$ cat src/rtl/uart_rx_fifo_if.sv
// uart_rx_fifo_if: host-side first-word-fall-through byte stream.
//   dout       : head-of-queue byte (8'h00 when nothing is queued)
//   dout_valid : dout holds a valid byte
//   dout_ready : consumer accepts dout this cycle
// Modports: master = FIFO (drives data/valid), slave = consumer (drives ready).
interface uart_rx_fifo_if;
  logic [7:0] dout;
  logic       dout_valid;
  logic       dout_ready;

  modport master (
    output dout,
    output dout_valid,
    input  dout_ready
  );

  modport slave (
    input  dout,
    input  dout_valid,
    output dout_ready
  );
endinterface

$ cat src/rtl/uart_rx_fifo.sv
// uart_rx_fifo: byte queue behind the 8-bit UART receiver, on the 16x rx clock.
// Captures one byte per rising edge of rx_done and presents bytes to the host
// through a first-word-fall-through stream. Tracks overflow and framing errors.
// Ports:
//   clk, rst_n            : rx clock, synchronous active-low reset
//   rx_done/rx_err/rx_data: receiver outputs
//   host                  : dout/dout_valid/dout_ready stream (master side)
//   count, empty, full    : occupancy status
//   overflow              : sticky drop flag, cleared by clear_overflow
//   frame_err             : one-clk pulse per rising edge of rx_err
// Optional (UART_RX_FIFO_ERR_COUNT_EN): err_count saturating frame_err counter,
//   clear_err_count zeroes it.
module uart_rx_fifo #(
  parameter int unsigned DEPTH      = 16,
  parameter int unsigned ADDR_WIDTH = 4
) (
  input  logic                  clk,
  input  logic                  rst_n,
  input  logic                  rx_done,
  input  logic                  rx_err,
  input  logic [7:0]            rx_data,
  uart_rx_fifo_if.master        host,
  output logic [ADDR_WIDTH:0]   count,
  output logic                  empty,
  output logic                  full,
  output logic                  overflow,
  input  logic                  clear_overflow,
  output logic                  frame_err
`ifdef UART_RX_FIFO_ERR_COUNT_EN
  ,
  output logic [7:0]            err_count,
  input  logic                  clear_err_count
`endif
);

  localparam int unsigned CW = ADDR_WIDTH + 1;
  localparam int unsigned DW = 8;

  logic [DW-1:0]         mem_q [DEPTH];
  logic [DW-1:0]         mem_d [DEPTH];
  logic [ADDR_WIDTH-1:0] wr_ptr_q, wr_ptr_d;
  logic [ADDR_WIDTH-1:0] rd_ptr_q, rd_ptr_d;
  logic [CW-1:0]         count_q, count_d;
  logic                  empty_q, empty_d;
  logic                  full_q, full_d;
  logic                  overflow_q, overflow_d;
  logic                  frame_err_q, frame_err_d;
  logic                  done_q, done_d;
  logic                  err_q, err_d;
  logic                  push_c, pop_c, wr_en_c;
`ifdef UART_RX_FIFO_ERR_COUNT_EN
  logic [7:0]            err_count_q, err_count_d;
`endif

  // Next-state logic for queue, status and error tracking
  always_comb begin
    mem_d       = mem_q;
    wr_ptr_d    = wr_ptr_q;
    rd_ptr_d    = rd_ptr_q;
    count_d     = count_q;
    overflow_d  = overflow_q;
    done_d      = rx_done;
    err_d       = rx_err;
    frame_err_d = rx_err & ~err_q;

    push_c  = rx_done & ~done_q;
    pop_c   = ~empty_q & host.dout_ready;
    // When full, a simultaneous pop frees the head slot the new byte lands in
    wr_en_c = push_c & (~full_q | pop_c);

    if (wr_en_c) begin
      mem_d[wr_ptr_q] = rx_data;
      wr_ptr_d        = wr_ptr_q + ADDR_WIDTH'(1);
    end
    if (pop_c) begin
      rd_ptr_d = rd_ptr_q + ADDR_WIDTH'(1);
    end

    case ({wr_en_c, pop_c})
      2'b10:   count_d = count_q + CW'(1);
      2'b01:   count_d = count_q - CW'(1);
      default: count_d = count_q;
    endcase
    empty_d = (count_d == CW'(0));
    full_d  = (count_d == CW'(DEPTH));

    // Set wins over clear
    if (push_c & full_q & ~pop_c) begin
      overflow_d = 1'b1;
    end else if (clear_overflow) begin
      overflow_d = 1'b0;
    end

`ifdef UART_RX_FIFO_ERR_COUNT_EN
    err_count_d = err_count_q;
    if (clear_err_count) begin
      err_count_d = frame_err_d ? 8'd1 : 8'd0;
    end else if (frame_err_d && err_count_q != 8'hFF) begin
      err_count_d = err_count_q + 8'd1;
    end
`endif
  end

  // Control/status registers; edge history resets high so levels already
  // asserted at reset release are not taken as new events
  always_ff @(posedge clk) begin
    if (!rst_n) begin
      wr_ptr_q    <= '0;
      rd_ptr_q    <= '0;
      count_q     <= '0;
      empty_q     <= 1'b1;
      full_q      <= 1'b0;
      overflow_q  <= 1'b0;
      frame_err_q <= 1'b0;
      done_q      <= 1'b1;
      err_q       <= 1'b1;
`ifdef UART_RX_FIFO_ERR_COUNT_EN
      err_count_q <= 8'd0;
`endif
    end else begin
      wr_ptr_q    <= wr_ptr_d;
      rd_ptr_q    <= rd_ptr_d;
      count_q     <= count_d;
      empty_q     <= empty_d;
      full_q      <= full_d;
      overflow_q  <= overflow_d;
      frame_err_q <= frame_err_d;
      done_q      <= done_d;
      err_q       <= err_d;
`ifdef UART_RX_FIFO_ERR_COUNT_EN
      err_count_q <= err_count_d;
`endif
    end
  end

  // Storage array; contents are don't-care while not covered by count
  always_ff @(posedge clk) begin
    mem_q <= mem_d;
  end

  assign host.dout       = empty_q ? 8'h00 : mem_q[rd_ptr_q];
  assign host.dout_valid = ~empty_q;
  assign count           = count_q;
  assign empty           = empty_q;
  assign full            = full_q;
  assign overflow        = overflow_q;
  assign frame_err       = frame_err_q;
`ifdef UART_RX_FIFO_ERR_COUNT_EN
  assign err_count       = err_count_q;
`endif

endmodule

$ cat src/flat_wrapper.sv
// flat-port wrapper written by rule: the top's interface ports become plain ports
module uart_rx_fifo_flat 
#(
  parameter int unsigned DEPTH      = 16,
  parameter int unsigned ADDR_WIDTH = 4
)
  (clk, rst_n, rx_done, rx_err, rx_data, count, empty, full, overflow, clear_overflow, frame_err, host_dout, host_dout_valid, host_dout_ready);
  uart_rx_fifo_if host_i ();
  input  logic clk;
  input  logic rst_n;
  input  logic rx_done;
  input  logic rx_err;
  input  logic [7:0] rx_data;
  output logic [ADDR_WIDTH:0] count;
  output logic empty;
  output logic full;
  output logic overflow;
  input  logic clear_overflow;
  output logic frame_err;
  output wire logic [$bits(host_i.dout)-1:0] host_dout;
  output wire logic [$bits(host_i.dout_valid)-1:0] host_dout_valid;
  input wire logic [$bits(host_i.dout_ready)-1:0] host_dout_ready;
  assign host_dout = host_i.dout;
  assign host_dout_valid = host_i.dout_valid;
  assign host_i.dout_ready = host_dout_ready;
  uart_rx_fifo #(.DEPTH(DEPTH), .ADDR_WIDTH(ADDR_WIDTH)) u_core (.clk(clk), .rst_n(rst_n), .rx_done(rx_done), .rx_err(rx_err), .rx_data(rx_data), .host(host_i), .count(count), .empty(empty), .full(full), .overflow(overflow), .clear_overflow(clear_overflow), .frame_err(frame_err));
endmodule
$ cat config.mk
export PLATFORM = ihp-sg13g2
export DESIGN_NAME = uart_rx_fifo_flat
export DESIGN_NICKNAME = d
export VERILOG_FILES = /design/src/rtl/uart_rx_fifo_if.sv /design/src/rtl/uart_rx_fifo.sv /design/src/flat_wrapper.sv
export SDC_FILE = /design/constraint.sdc
export NUM_CORES = 1
export LEC_CHECK = 0
export ABC_AREA = 1
export BUFFER_PORTS_ARGS = -buffer_cell sg13g2_buf_2
export CELL_PAD_IN_SITES_DETAIL_PLACEMENT = 1
export CELL_PAD_IN_SITES_GLOBAL_PLACEMENT = 2
export CORE_MARGIN = 30
export CORE_UTILIZATION = 40
export DETAILED_ROUTE_END_ITERATION = 7
export HOLD_SLACK_MARGIN = 0.12
export PLACE_DENSITY = 0.77
export RECOVER_POWER = 25
export SLEW_MARGIN = 10
export SYNTH_ARGS = -nofsm -noshare
export SYNTH_HDL_FRONTEND = slang
export SYNTH_SLANG_ARGS = --single-unit
$ cat constraint.sdc
create_clock -name clk -period 1.4 [get_ports clk]
set_input_delay 0.21 -clock clk [delete_from_list [all_inputs] [get_ports clk]]
set_output_delay 0.21 -clock clk [all_outputs]
set_load 0.02 [all_outputs]
# --- Word-level counts from Yosys, hierarchy flattened ---
# Cells that the tools add are included.
classes:
  n_reduce_logical: 3
  bitwise: 14
  n_shift: 0
  n_eq_ne: 3
  addsub: 4
  n_mul: 0
  div_mod_pow: 0
  magnitude_cmp: 3
  mux: 10
op_table:
  columns: ["cell", "n"]
  rows:
  - ["128-bit bitwise mux", 1]
  - ["8-bit binary-select mux with 4-bit select", 1]
  - ["8-bit demux with 4-bit select", 1]
  - ["8-bit 2-to-1 mux", 4]
  - ["5-bit greater-or-equal comparator (second input constant)", 2]
  - ["4-bit inverter with 5-bit output", 2]
  - ["5-bit case mux with 2 select lines", 1]
  - ["4-bit by 1-bit adder with 4-bit output (second input constant)", 2]
  - ["1-bit AND", 6]
  - ["5-bit by 1-bit adder with 5-bit output (second input constant)", 1]
  - ["5-bit == test (second input constant)", 1]
  - ["5-bit zero test", 1]
  - ["5-bit by 1-bit < comparator with 1-bit output (second input constant)", 1]
  - ["1-bit inverter", 5]
  - ["5-bit by 1-bit subtractor with 5-bit output (second input constant)", 1]
  - ["2-bit by 1-bit == test with 1-bit output (second input constant)", 1]
  - ["2-bit == test (second input constant)", 1]
  - ["1-bit 2-to-1 mux", 2]
  - ["2-bit nonzero test", 1]
  - ["1-bit logical AND", 1]
  - ["1-bit bitwise OR", 1]
word_totals:
  latch_bits: 0
  inputBits: 14
  ff_bits: 147
  out_inout_bits: 18
  ram_bits: 0
  romBits: 0
  n_memories: 0

# --- Depth between registers and ports, before layout ---
# Gate-level depths: netlist of run 1.
logic_depth:
  depth_word: 7
  depth_mapped: 14
  ltp_nobuf: 12

# --- Worst setup path after synthesis of run 1 ---
# OpenSTA, ideal clock, no wires.
synth_timing:
  kind: "register to register"
  startpoint: "register u_core.empty_q, in the netlist u_core.empty"
  endpoint: "register u_core.mem_q[6] in the netlist's numbering"
  t_required_ps: 1274
  setup_time_ps: 126
  t_arrival_ps: 1190
  n_path_buf: 2
  slack_ps: 84
  synth_period_minus_slack_ps: 1316
  path_stages_with_launch: 15
  path_cell_list: "dfrbpq_1 > buf_16 > inv_8 > nand2_2 > a21oi_2 > inv_4 > nor2_2 > inv_2 > nor2_2 > inv_2 > nor2_2 > nand2_2 > buf_8 > nand2_1 > o21ai_1"
synth_via:
  elab_chain_len: 4
synth_rtl:
  columns: ["element", "line_no", "text"]
  rows:
  - ["start, declared", "uart_rx_fifo.sv:44", "logic empty_q, empty_d;"]
  - ["start signal, assigned", "uart_rx_fifo.sv:124", "empty_q <= empty_d;"]
  - ["1-bit inverter", null, null]
  - ["via host_dout_valid", "flat_wrapper.sv:21", "output wire logic [$bits(host_i.dout_valid)-1:0] host_dout_valid;"]
  - ["1-bit AND", "uart_rx_fifo.sv:67", "pop_c = ~empty_q & host.dout_ready;"]
  - ["1-bit bitwise OR", "uart_rx_fifo.sv:69", "wr_en_c = push_c & (~full_q | pop_c);"]
  - ["1-bit AND", "uart_rx_fifo.sv:69", null]
  - ["end signal, assigned", "uart_rx_fifo.sv:138", "mem_q <= mem_d;"]
  - ["end, declared", "uart_rx_fifo.sv:39", "logic [DW-1:0] mem_q [DEPTH];"]
# The timed path passes the listed nets, and every way through them passes these cells.
# A chain may end at the register's enable or synchronous reset.

# --- Final worst setup path of run 1 ---
layout_timing:
  startpoint: "register u_core.rd_ptr_q[0]"
  endpoint: "output host_dout[0]"
layout_via:
  elab_chain_len: 5
layout_rtl:
  columns: ["element", "line_no", "text"]
  rows:
  - ["start, declared", "uart_rx_fifo.sv:42", "logic [ADDR_WIDTH-1:0] rd_ptr_q, rd_ptr_d;"]
  - ["start signal, assigned", "uart_rx_fifo.sv:122", "rd_ptr_q <= rd_ptr_d;"]
  - ["4-bit inverter with 5-bit output (implied by the code)", "uart_rx_fifo.sv:141", "assign host.dout = empty_q ? 8'h00 : mem_q[rd_ptr_q];"]
  - ["8-bit binary-select mux with 4-bit select", "uart_rx_fifo.sv:141", null]
  - ["8-bit 2-to-1 mux (implied by the code) (2 in series)", "uart_rx_fifo.sv:141", null]
  - ["8-bit 2-to-1 mux", "uart_rx_fifo.sv:141", null]
  - ["end, declared", "flat_wrapper.sv:20", "output wire logic [$bits(host_i.dout)-1:0] host_dout;"]
# Every way passes these cells. The select of a mux whose other input is x is not followed.

==> results.cfg, run 1 <==
[run_status]
status = complete, but fails checks
violations = max-fanout violations, negative setup slack

[route]
drt_iter0_markers = 238
wl_um = 29000
wl_per_cell_um = 26.0
vias = 6073
avgViaCountPerCell = 5.45
postRouteAntennaNets = 0
drc_errors = 0
dr.pass1.iters = 4

[pwr]
p_per_area_mw_per_mm2 = 730
leakage_nw = 933
peakVddDrop_mv = 19.4

[critical_path]
r2r-end = u_core.mem_q[92]
critical_path_class = flip-flop to primary output
cp.arrival_ns = 1.42
end_kind = primary output
r2r_start = u_core.empty
path_max_fanout = 8
critPathLaunchType = flip-flop
cp_data_required_time_ns = 1.19
r2r_slack_ns = -0.01
rr_worst_depth = 10

[logic_synthesis]
ys_top_cells_by_area = dfrbpq_1 (56%), nand2_1 (9.8%), o21ai_1 (9.3%)
ys_ff_latch = 147
synth_cell_types = 28
synth_top_cell_area_share = 0.563
seq_area_frac_synth = 0.563
post-synth-top-count-cell = nand2_1
yosysWarnings = 1
synth_area_mm2 = 0.0128
synth_flop_cell = dfrbpq_1
synth_common_cells = nand2_1 (173), dfrbpq_1 (147), o21ai_1 (131)
syn_inst = 794
synth_area_leader_cell = dfrbpq_1
avgSynthCellArea_um2 = 16.1

[floorplan]
taps = 0
die_h_um = 239
ios = 32
core.rowCount = 47
start_util = 0.403
core_mm2 = 0.0317
die_w_um = 239
dieArea_mm2 = 0.0570

[timing]
slew_headroom = 0.855
setup_viol = 54
final_max_slew_viol_count = 0
fin_ws_ns = -0.228
min_period_ns = 1.63
drv_fanout = 1
clock.fmax_ghz = 0.614
fin_crit_sh = 1.16
worstMarginPinSlew_ns = 0.363
finClkSkew_ns = 0.00622
grt_setup_unrepaired = true
whs_ns = 0.150
hold_viol = 0

[cells_and_area]
antennaDiodeCount = 0
layout-drive-gt1-share = 0.170
fin_nets = 1117
syn_to_final_growth_pct = 31.9
fillCellCount = 2123

[clock_network]
clock_latency_ns = 0.37
clk_path_buf_depth = 3
cts_buffers = 49
cts-htree-levels = 5
clockRootBuffer = buf_8
clkTransAtPathRegs_ns = 0.03
cts_tree = done
cts_sinks = 147

[placement]
post-dp-hpwl_um = 21400
port-buffer-count = 31
post-place-ws_ns = -0.0666
gp_congestion = 0.496

[global_routing]
antenna_found_initial = 0
grt_max_degree = 17
grt_pass1_vias = 6432
grt.overflow.total = 0
track_usage = 0.0672
grt_pass1_wl_um = 44500

[hold_path]
whs_path_depth = 5
hp-class = input pin to flip-flop
holdPathEnd = u_core.rd_ptr_q[0]
hp-start = host_dout_ready

[run]
drv_cap = 0
report_power, final:
group	switching, mW	internal [mW]
Sequential	0.0976	5.96
Clock	1.51	3.41
Combinational	0.784	0.547
Total	2.39	9.92
worst max-delay path: stages (launching register included):
cell	delay, ns
dfrbpq_2	0.22
nor2_2	0.15
buf_8	0.13
a21oi_1	0.06
nand3_1	0.06
nand3_1	0.16
a21oi_2	0.14
buf_8	0.11
registers in the layout, summed over array words and instances (netlist names):
| signal | count |
|---|---|
| u_core.wr_ptr_q | 4 |
| u_core.done_q | 1 |
| u_core.frame_err | 1 |
| u_core.overflow | 1 |
| u_core.full | 1 |
| u_core.rd_ptr_q | 4 |
| u_core.mem_q | 128 |
| u_core.empty | 1 |
| u_core.err_q | 1 |
| u_core.count | 5 |
worst max path at each step:
stage                                   from               end  slack [ns]  cells past startpoint
after global routing      u_core.rd_ptr_q[0]      host_dout[0]       -0.34                      9
after CTS                 u_core.rd_ptr_q[0]      host_dout[4]       -0.27                      8
after floorplan                 u_core.empty   u_core.mem_q[6]        0.08                     14
after global placement       host_dout_ready      u_core.empty       0.001                     12
after detailed placement             rx_done  u_core.mem_q[32]       -0.07                     12
final                     u_core.rd_ptr_q[0]      host_dout[0]       -0.23                      7
layer usage:
metal	share of wire	global-route usage	vias up	wire (µm)
Metal3	0.44	0.109	52	12600
Metal4	0.0098	0	0	284
Metal2	0.55	0.166	2777	16100
Metal5	0	0	-	0
Metal1	-	-	3244	-
through the flow:
| step | util | TNS [ns] | instance area (µm²) | total power, mW | instances |
|---|---|---|---|---|---|
| floorplan | - | 0 | 13800 | 6.86 | 940 |
| global placement | 0.458 | 0 | 14500 | 7.24 | 1022 |
| detailed placement | 0.458 | -0.368 | 14500 | 7.28 | 1022 |
| CTS | 0.521 | -2.06 | 16500 | 12.3 | 1099 |
| global route | 0.532 | -15.51 | 16900 | 12.8 | 1114 |
| finish | 0.532 | -2.90 | 16900 | 12.3 | 1114 |
area by class of cell:
| cell class | instances | area (µm²) | area share |
|---|---|---|---|
| multi-input combinational | 562 | 4940 | 0.293 |
| clock inverter | 13 | 70.8 | 0.00419 |
| sequential | 147 | 7210 | 0.427 |
| inverter | 35 | 229 | 0.0135 |
| timing repair buffer | 161 | 1860 | 0.110 |
| tie | 147 | 1070 | 0.0632 |
| clock buffer | 49 | 1500 | 0.0891 |
cells in the final DEF (no fill, tap or decap):
cell	n
a21oi_1	29
a21oi_2	9
a22oi_1	10
and2_1	1
buf_1	63
buf_16	19
buf_2	55
buf_4	11
buf_8	51
dfrbpq_1	144
dfrbpq_2	3
dlygate4sd3_1	11
inv_1	41
inv_2	2
inv_4	4
inv_8	1
nand2_1	167
nand2_2	24
nand2b_1	66
nand3_1	80
nand3b_1	1
nand4_1	1
nor2_1	15
nor2_2	8
nor2b_2	1
nor3_1	12
nor3_2	1
nor4_1	1
o21ai_1	131
tiehi	147
xnor2_1	4
xor2_1	1
kinds of logic (layout without fill, tap and decap cells):
logic type | count (synthesis) | in the layout | share of synthesized area
AND/OR/NAND/NOR | 378 | 378 | 0.245
AO/OA/AOI/OAI | 179 | 179 | 0.129
flip-flops | 147 | 147 | 0.563
buffers and inverters | 84 | 258 | 0.0572
XOR/XNOR | 5 | 5 | 0.00568
other | 1 | 147 | 0.000568
what timing repair did:
item                                    CTS  global route
endpoints found under the hold margin    14             0
setup buffers                             4            16
resized for setup                        33            44
pin swaps                                13            26
endpoints found under the setup margin   14            53
hold buffers                             11             0
No activity file was read; power rests on OpenSTA's default activity.
==> inputs of run 2 (changes only) <==
--- a/config.mk
+++ b/config.mk
@@ -9,8 +9,10 @@
 export BUFFER_PORTS_ARGS = -buffer_cell sg13g2_buf_2
 export CELL_PAD_IN_SITES_DETAIL_PLACEMENT = 1
 export CELL_PAD_IN_SITES_GLOBAL_PLACEMENT = 2
+export CORE_ASPECT_RATIO = 2
 export CORE_MARGIN = 30
 export CORE_UTILIZATION = 40
+export CTS_BUF_LIST = sg13g2_buf_8
 export DETAILED_ROUTE_END_ITERATION = 7
 export HOLD_SLACK_MARGIN = 0.12
 export PLACE_DENSITY = 0.77
@@ -19,3 +21,4 @@
 export SYNTH_ARGS = -nofsm -noshare
 export SYNTH_HDL_FRONTEND = slang
 export SYNTH_SLANG_ARGS = --single-unit
+export TNS_END_PERCENT = 100
==> results.cfg, run 2 (synthesis results as in run 1) <==
[critical_path]
end_kind = primary output
critical_path_class = flip-flop to primary output
cp_data_required_time_ns = 1.19
rr_worst_depth = 12
path_buf_inv = 5
critPathLaunchType = flip-flop
cpMaxStageDelayCell = dfrbpq_2
cpLargestDelayFamily = buffers and inverters
r2r-end = u_core.empty
r2r_start = u_core.empty
cp_slowest_stage_delay_ns = 0.25
path_max_fanout = 6
cp.arrival_ns = 1.40
crit_cells = 10
r2r_slack_ns = 0.07
worstPathCellList = nand2_2 > inv_4 > buf_16 > buf_1 > buf_1 > nand2_1 > nand3_1 > nand3_1 > a21oi_2 > buf_8

[placement]
post-dp-hpwl_um = 23200
dp.cells = 1020
gp_congestion = 0.480
port-buffer-count = 31

[floorplan]
core_mm2 = 0.0314
core.rowCount = 66
die_w_um = 186
die_h_um = 313
start_util = 0.408
ios = 32
dieArea_mm2 = 0.0583
taps = 0

[pwr]
p_per_area_mw_per_mm2 = 691
p_seq_frac = 0.528
internal-power_mw = 9.20
pwr-share-comb = 0.129
pwr-share-clk = 0.344
p_total_mw = 11.5
netSwitchingFraction = 0.200
leakage_nw = 918
peakVddDrop_mv = 16.9
switchingPower_mw = 2.30

[route]
avgViaCountPerCell = 5.64
wl_um = 29800
vias = 6280
postRouteAntennaNets = 0
drc_errors = 0
drt_iter0_markers = 290
dr.pass1.iters = 4
wl_per_cell_um = 26.8

[hold_path]
holdPathEnd = u_core.empty
hp-class = input pin to flip-flop
whs_path_depth = 2
hp-start = rst_n

[cells_and_area]
antennaDiodeCount = 0
syn_to_final_growth_pct = 30.1
largest_register_ffs = 128
layoutNonFillerInstCount = 1114
final_common_cell = nand2_1
largest_register = u_core.mem_q
postLayoutCoreUtil = 0.530
layout-drive-gt1-share = 0.167
final_cell_mix = nand2_1 (166), tiehi (147), dfrbpq_1 (144)
fin_nets = 1117

[timing]
hold_viol = 0
min_period_ns = 1.61
worstMarginPinSlew_ns = 0.309
finClkSkew_ns = 0.0119
whs_ns = 0.123
fin_ws_ns = -0.213
slew_headroom = 0.877
setup_viol = 8
fin_crit_sh = 1.15
drv_fanout = 1
clock.fmax_ghz = 0.620
grt_setup_unrepaired = true
final_max_slew_viol_count = 0

[clock_network]
clkTransAtPathRegs_ns = 0.03
cts_tree = done
clock_latency_ns = 0.31
clk_path_buf_depth = 3
cts_buffers = 49
cts_sinks = 147
clockRootBuffer = buf_8
cts-htree-levels = 5

[global_routing]
grt.overflow.total = 0
grt_pass1_wl_um = 45400
grt_pass1_vias = 6510
track_usage = 0.0692
antenna_found_initial = 0
grt_max_degree = 17

[run_status]
violations = max-fanout violations, negative setup slack
status = complete, but fails checks

[run]
drv_cap = 0
-- run 2: what timing repair did --
| action | in CTS | in global routing |
|---|---|---|
| hold buffers | 7 | 0 |
| setup endpoints to repair | 12 | 56 |
| endpoints found under the hold margin | 7 | 0 |
| pin swaps | 20 | 29 |
| setup buffers | 6 | 19 |
| resized for setup | 49 | 38 |
-- run 2: area by class of cell --
| cell class | count | area (µm²) |
|---|---|---|
| clock inverters | 13 | 70.8 |
| multi-input cells | 562 | 4960 |
| fillers | 2132 | 14700 |
| inverters | 35 | 230 |
| clock buffers | 49 | 1160 |
| tie cells | 147 | 1070 |
| flip-flops and latches | 147 | 7210 |
| repair buffers | 161 | 1950 |
-- run 2: metrics by stage --
step | setup TNS [ns] | area [µm²] | setup WS, ns
floorplan | 0 | 13800 | 0.0841
global placement | -0.181 | 14500 | -0.0724
detailed placement | -0.412 | 14500 | -0.0942
CTS | -1.45 | 16200 | -0.198
global route | -2.33 | 16600 | -0.323
finish | -1.33 | 16600 | -0.213
-- run 2: power groups by stage --
stage / clock network (mW) / logic (mW) / registers (mW)
2_1_floorplan: 0 / 0.777 / 6.09
3_3_place_gp: 0 / 1.17 / 6.10
3_5_place_dp: 0 / 1.19 / 6.10
4_1_cts: 3.99 / 1.36 / 6.07
5_1_grt: 4.16 / 1.65 / 6.08
6_report: 3.95 / 1.48 / 6.07
-- run 2: worst max-delay path by stage --
stage / startpoint / end / slack [ns]
after floorplan: u_core.empty / u_core.mem_q[6] / 0.08
after global placement: u_core.rd_ptr_q[1] / host_dout[3] / -0.07
after detailed placement: host_dout_ready / u_core.empty / -0.09
after CTS: u_core.rd_ptr_q[0] / host_dout[1] / -0.20
after global routing: u_core.rd_ptr_q[0] / host_dout[1] / -0.32
final: u_core.rd_ptr_q[0] / host_dout[1] / -0.21
-- run 2: layer usage --
| metal | wire, µm | track usage | part of all wire |
|---|---|---|---|
| Metal3 | 10300 | 0.0891 | 0.35 |
| Metal5 | 0 | 0 | 0 |
| Metal2 | 18500 | 0.198 | 0.62 |
| Metal4 | 996 | 0 | 0.033 |
-- run 2: worst reg2reg max path, delay by kind of cell, from the launching register on --
kind,cells,stage delay [ns]
compound gates,1,0.07
xor+xnor,1,0.09
buf+inv,2,0.18
flops,1,0.22
simple gates,8,0.65
==> inputs of run 3 (changes only) <==
--- a/config.mk
+++ b/config.mk
@@ -7,15 +7,15 @@
 export LEC_CHECK = 0
 export ABC_AREA = 1
 export BUFFER_PORTS_ARGS = -buffer_cell sg13g2_buf_2
-export CELL_PAD_IN_SITES_DETAIL_PLACEMENT = 1
-export CELL_PAD_IN_SITES_GLOBAL_PLACEMENT = 2
+export CELL_PAD_IN_SITES_DETAIL_PLACEMENT = 0
+export CELL_PAD_IN_SITES_GLOBAL_PLACEMENT = 1
 export CORE_ASPECT_RATIO = 2
 export CORE_MARGIN = 30
 export CORE_UTILIZATION = 40
 export CTS_BUF_LIST = sg13g2_buf_8
 export DETAILED_ROUTE_END_ITERATION = 7
 export HOLD_SLACK_MARGIN = 0.12
-export PLACE_DENSITY = 0.77
+export PLACE_DENSITY = 0.66
 export RECOVER_POWER = 25
 export SLEW_MARGIN = 10
 export SYNTH_ARGS = -nofsm -noshare
==> results.cfg, run 3 (synthesis results as in run 1) <==
[timing]
worstMarginPinSlew_ns = 0.309
whs_ns = 0.180
grt_setup_unrepaired = true
min_period_ns = 1.58
finClkSkew_ns = 0.00762
hold_viol = 0
drv_fanout = 1
fin_crit_sh = 1.13
fin_ws_ns = -0.183
clock.fmax_ghz = 0.632
slew_headroom = 0.877
final_max_slew_viol_count = 0
setup_viol = 72

[cells_and_area]
fin_nets = 1106
final_cell_mix = nand2_1 (172), tiehi (147), dfrbpq_1 (145)
final_cell_area_mm2 = 0.0164
layoutNonFillerInstCount = 1103
antennaDiodeCount = 0
final_common_cell = nand2_1
layout-drive-gt1-share = 0.154
largest_register_ffs = 128
syn_to_final_growth_pct = 28.6
largest_register = u_core.mem_q

[placement]
dp.cells = 1022
post-dp-hpwl_um = 20500
gp_congestion = 0.486
post-place-ws_ns = -0.0515
place_area_mm2 = 0.0145
port-buffer-count = 31

[run_status]
violations = max-fanout violations, negative setup slack
status = complete, but fails checks

[floorplan]
start_util = 0.408
dieArea_mm2 = 0.0583
ios = 32
die_w_um = 186
core_mm2 = 0.0314
die_h_um = 313
core.rowCount = 66
taps = 0

[route]
dr.pass1.iters = 4
dr_wl_metal3_um = 10300
drt_iter0_markers = 289
wl_um = 26900
drc_errors = 0
top_layer_used = Metal4
vias = 6030
postRouteAntennaNets = 0
wirelength_metal2_um = 15700
avgViaCountPerCell = 5.47
wl_metal4_um = 866
wl_per_cell_um = 24.4

[critical_path]
worstPathCellList = nor2_2 > buf_8 > buf_16 > buf_8 > a22oi_1 > nand3_1 > nand3_1 > a21oi_2 > buf_8
critical_path_class = flip-flop to primary output
crit_path_frequent_cell = buf_8
r2r_start = u_core.empty
path_max_fanout = 8
setup.worst_path.start = u_core.rd_ptr_q[0]
cp_data_required_time_ns = 1.19
cp_slowest_stage_delay_ns = 0.23
end_kind = primary output
critPathLaunchType = flip-flop
cp.arrival_ns = 1.37
cpMaxStageDelayCell = dfrbpq_2

[pwr]
peakVddDrop_mv = 18.7
leakage_nw = 1010
p_total_mw = 11.4
p_per_area_mw_per_mm2 = 694

[clock_network]
clk_path_buf_depth = 3
clock_latency_ns = 0.31
clockRootBuffer = buf_8
clkTransAtPathRegs_ns = 0.03
cts_tree = done
cts_sinks = 147
cts-htree-levels = 5
cts_buffers = 49

[hold_path]
hp-class = input pin to flip-flop
hp-start = rx_data[6]

[global_routing]
grt_pass1_wl_um = 41400
track_usage = 0.0629
grt_max_degree = 17
grt_pass1_vias = 6270
grt.overflow.total = 0
antenna_found_initial = 0

[run]
drv_cap = 0
==> run 3: path summary, 6_finish.rpt <==
path,to,cells after the start,slack [ns]
max reg2reg,u_core.mem_q[7],12,-0.11
min reg2reg,u_core.frame_err,1,0.24
max,host_dout[6],9,-0.18
min,u_core.mem_q[14],3,0.18
==> run 3: timing repair <==
action	in CTS	in global routing
hold buffers	3	1
endpoints found under the hold margin	4	1
setup buffers	7	8
gates resized for setup	52	27
setup endpoints to repair	8	67
gates cloned	0	0
pin swaps	20	14
==> run 3: worst max-delay path, delay by kind of cell (launching register included) <==
kind                   cells  cell delay (ns)
AOI/OAI and AO/OA          2             0.18
buffers and inverters      4             0.35
DFF                        1             0.23
and+or+nand+nor            3             0.30
==> run 3: final cells by class <==
cell class	count	area, µm²
flip-flops and latches	147	7200
repair buffers	150	1790
fillers	1884	14900
tie cells	147	1070
clock buffers	49	1160
clock inverters	13	70.8
inverters	35	220
multi-input cells	562	4940
==> run 3: per-layer routing <==
metal,track usage,vias up
Metal1,-,3222
Metal2,0.169,2721
Metal3,0.0883,87
Metal4,0.00232,0
Metal5,0,-
==> run 3: through the flow <==
stage | TNS (ns) | utilization
2_1_floorplan | 0 | -
3_3_place_gp | -0.0768 | 0.463
3_5_place_dp | -0.123 | 0.463
4_1_cts | -1.45 | 0.517
5_1_grt | -23.87 | 0.524
6_report | -5.22 | 0.524
==> run 3: power breakdown <==
| group | switching [mW] | internal, mW | total, mW |
|---|---|---|---|
| Clock | 1.32 | 2.58 | 3.90 |
| Combinational | 0.808 | 0.639 | 1.45 |
| Sequential | 0.0968 | 5.96 | 6.06 |
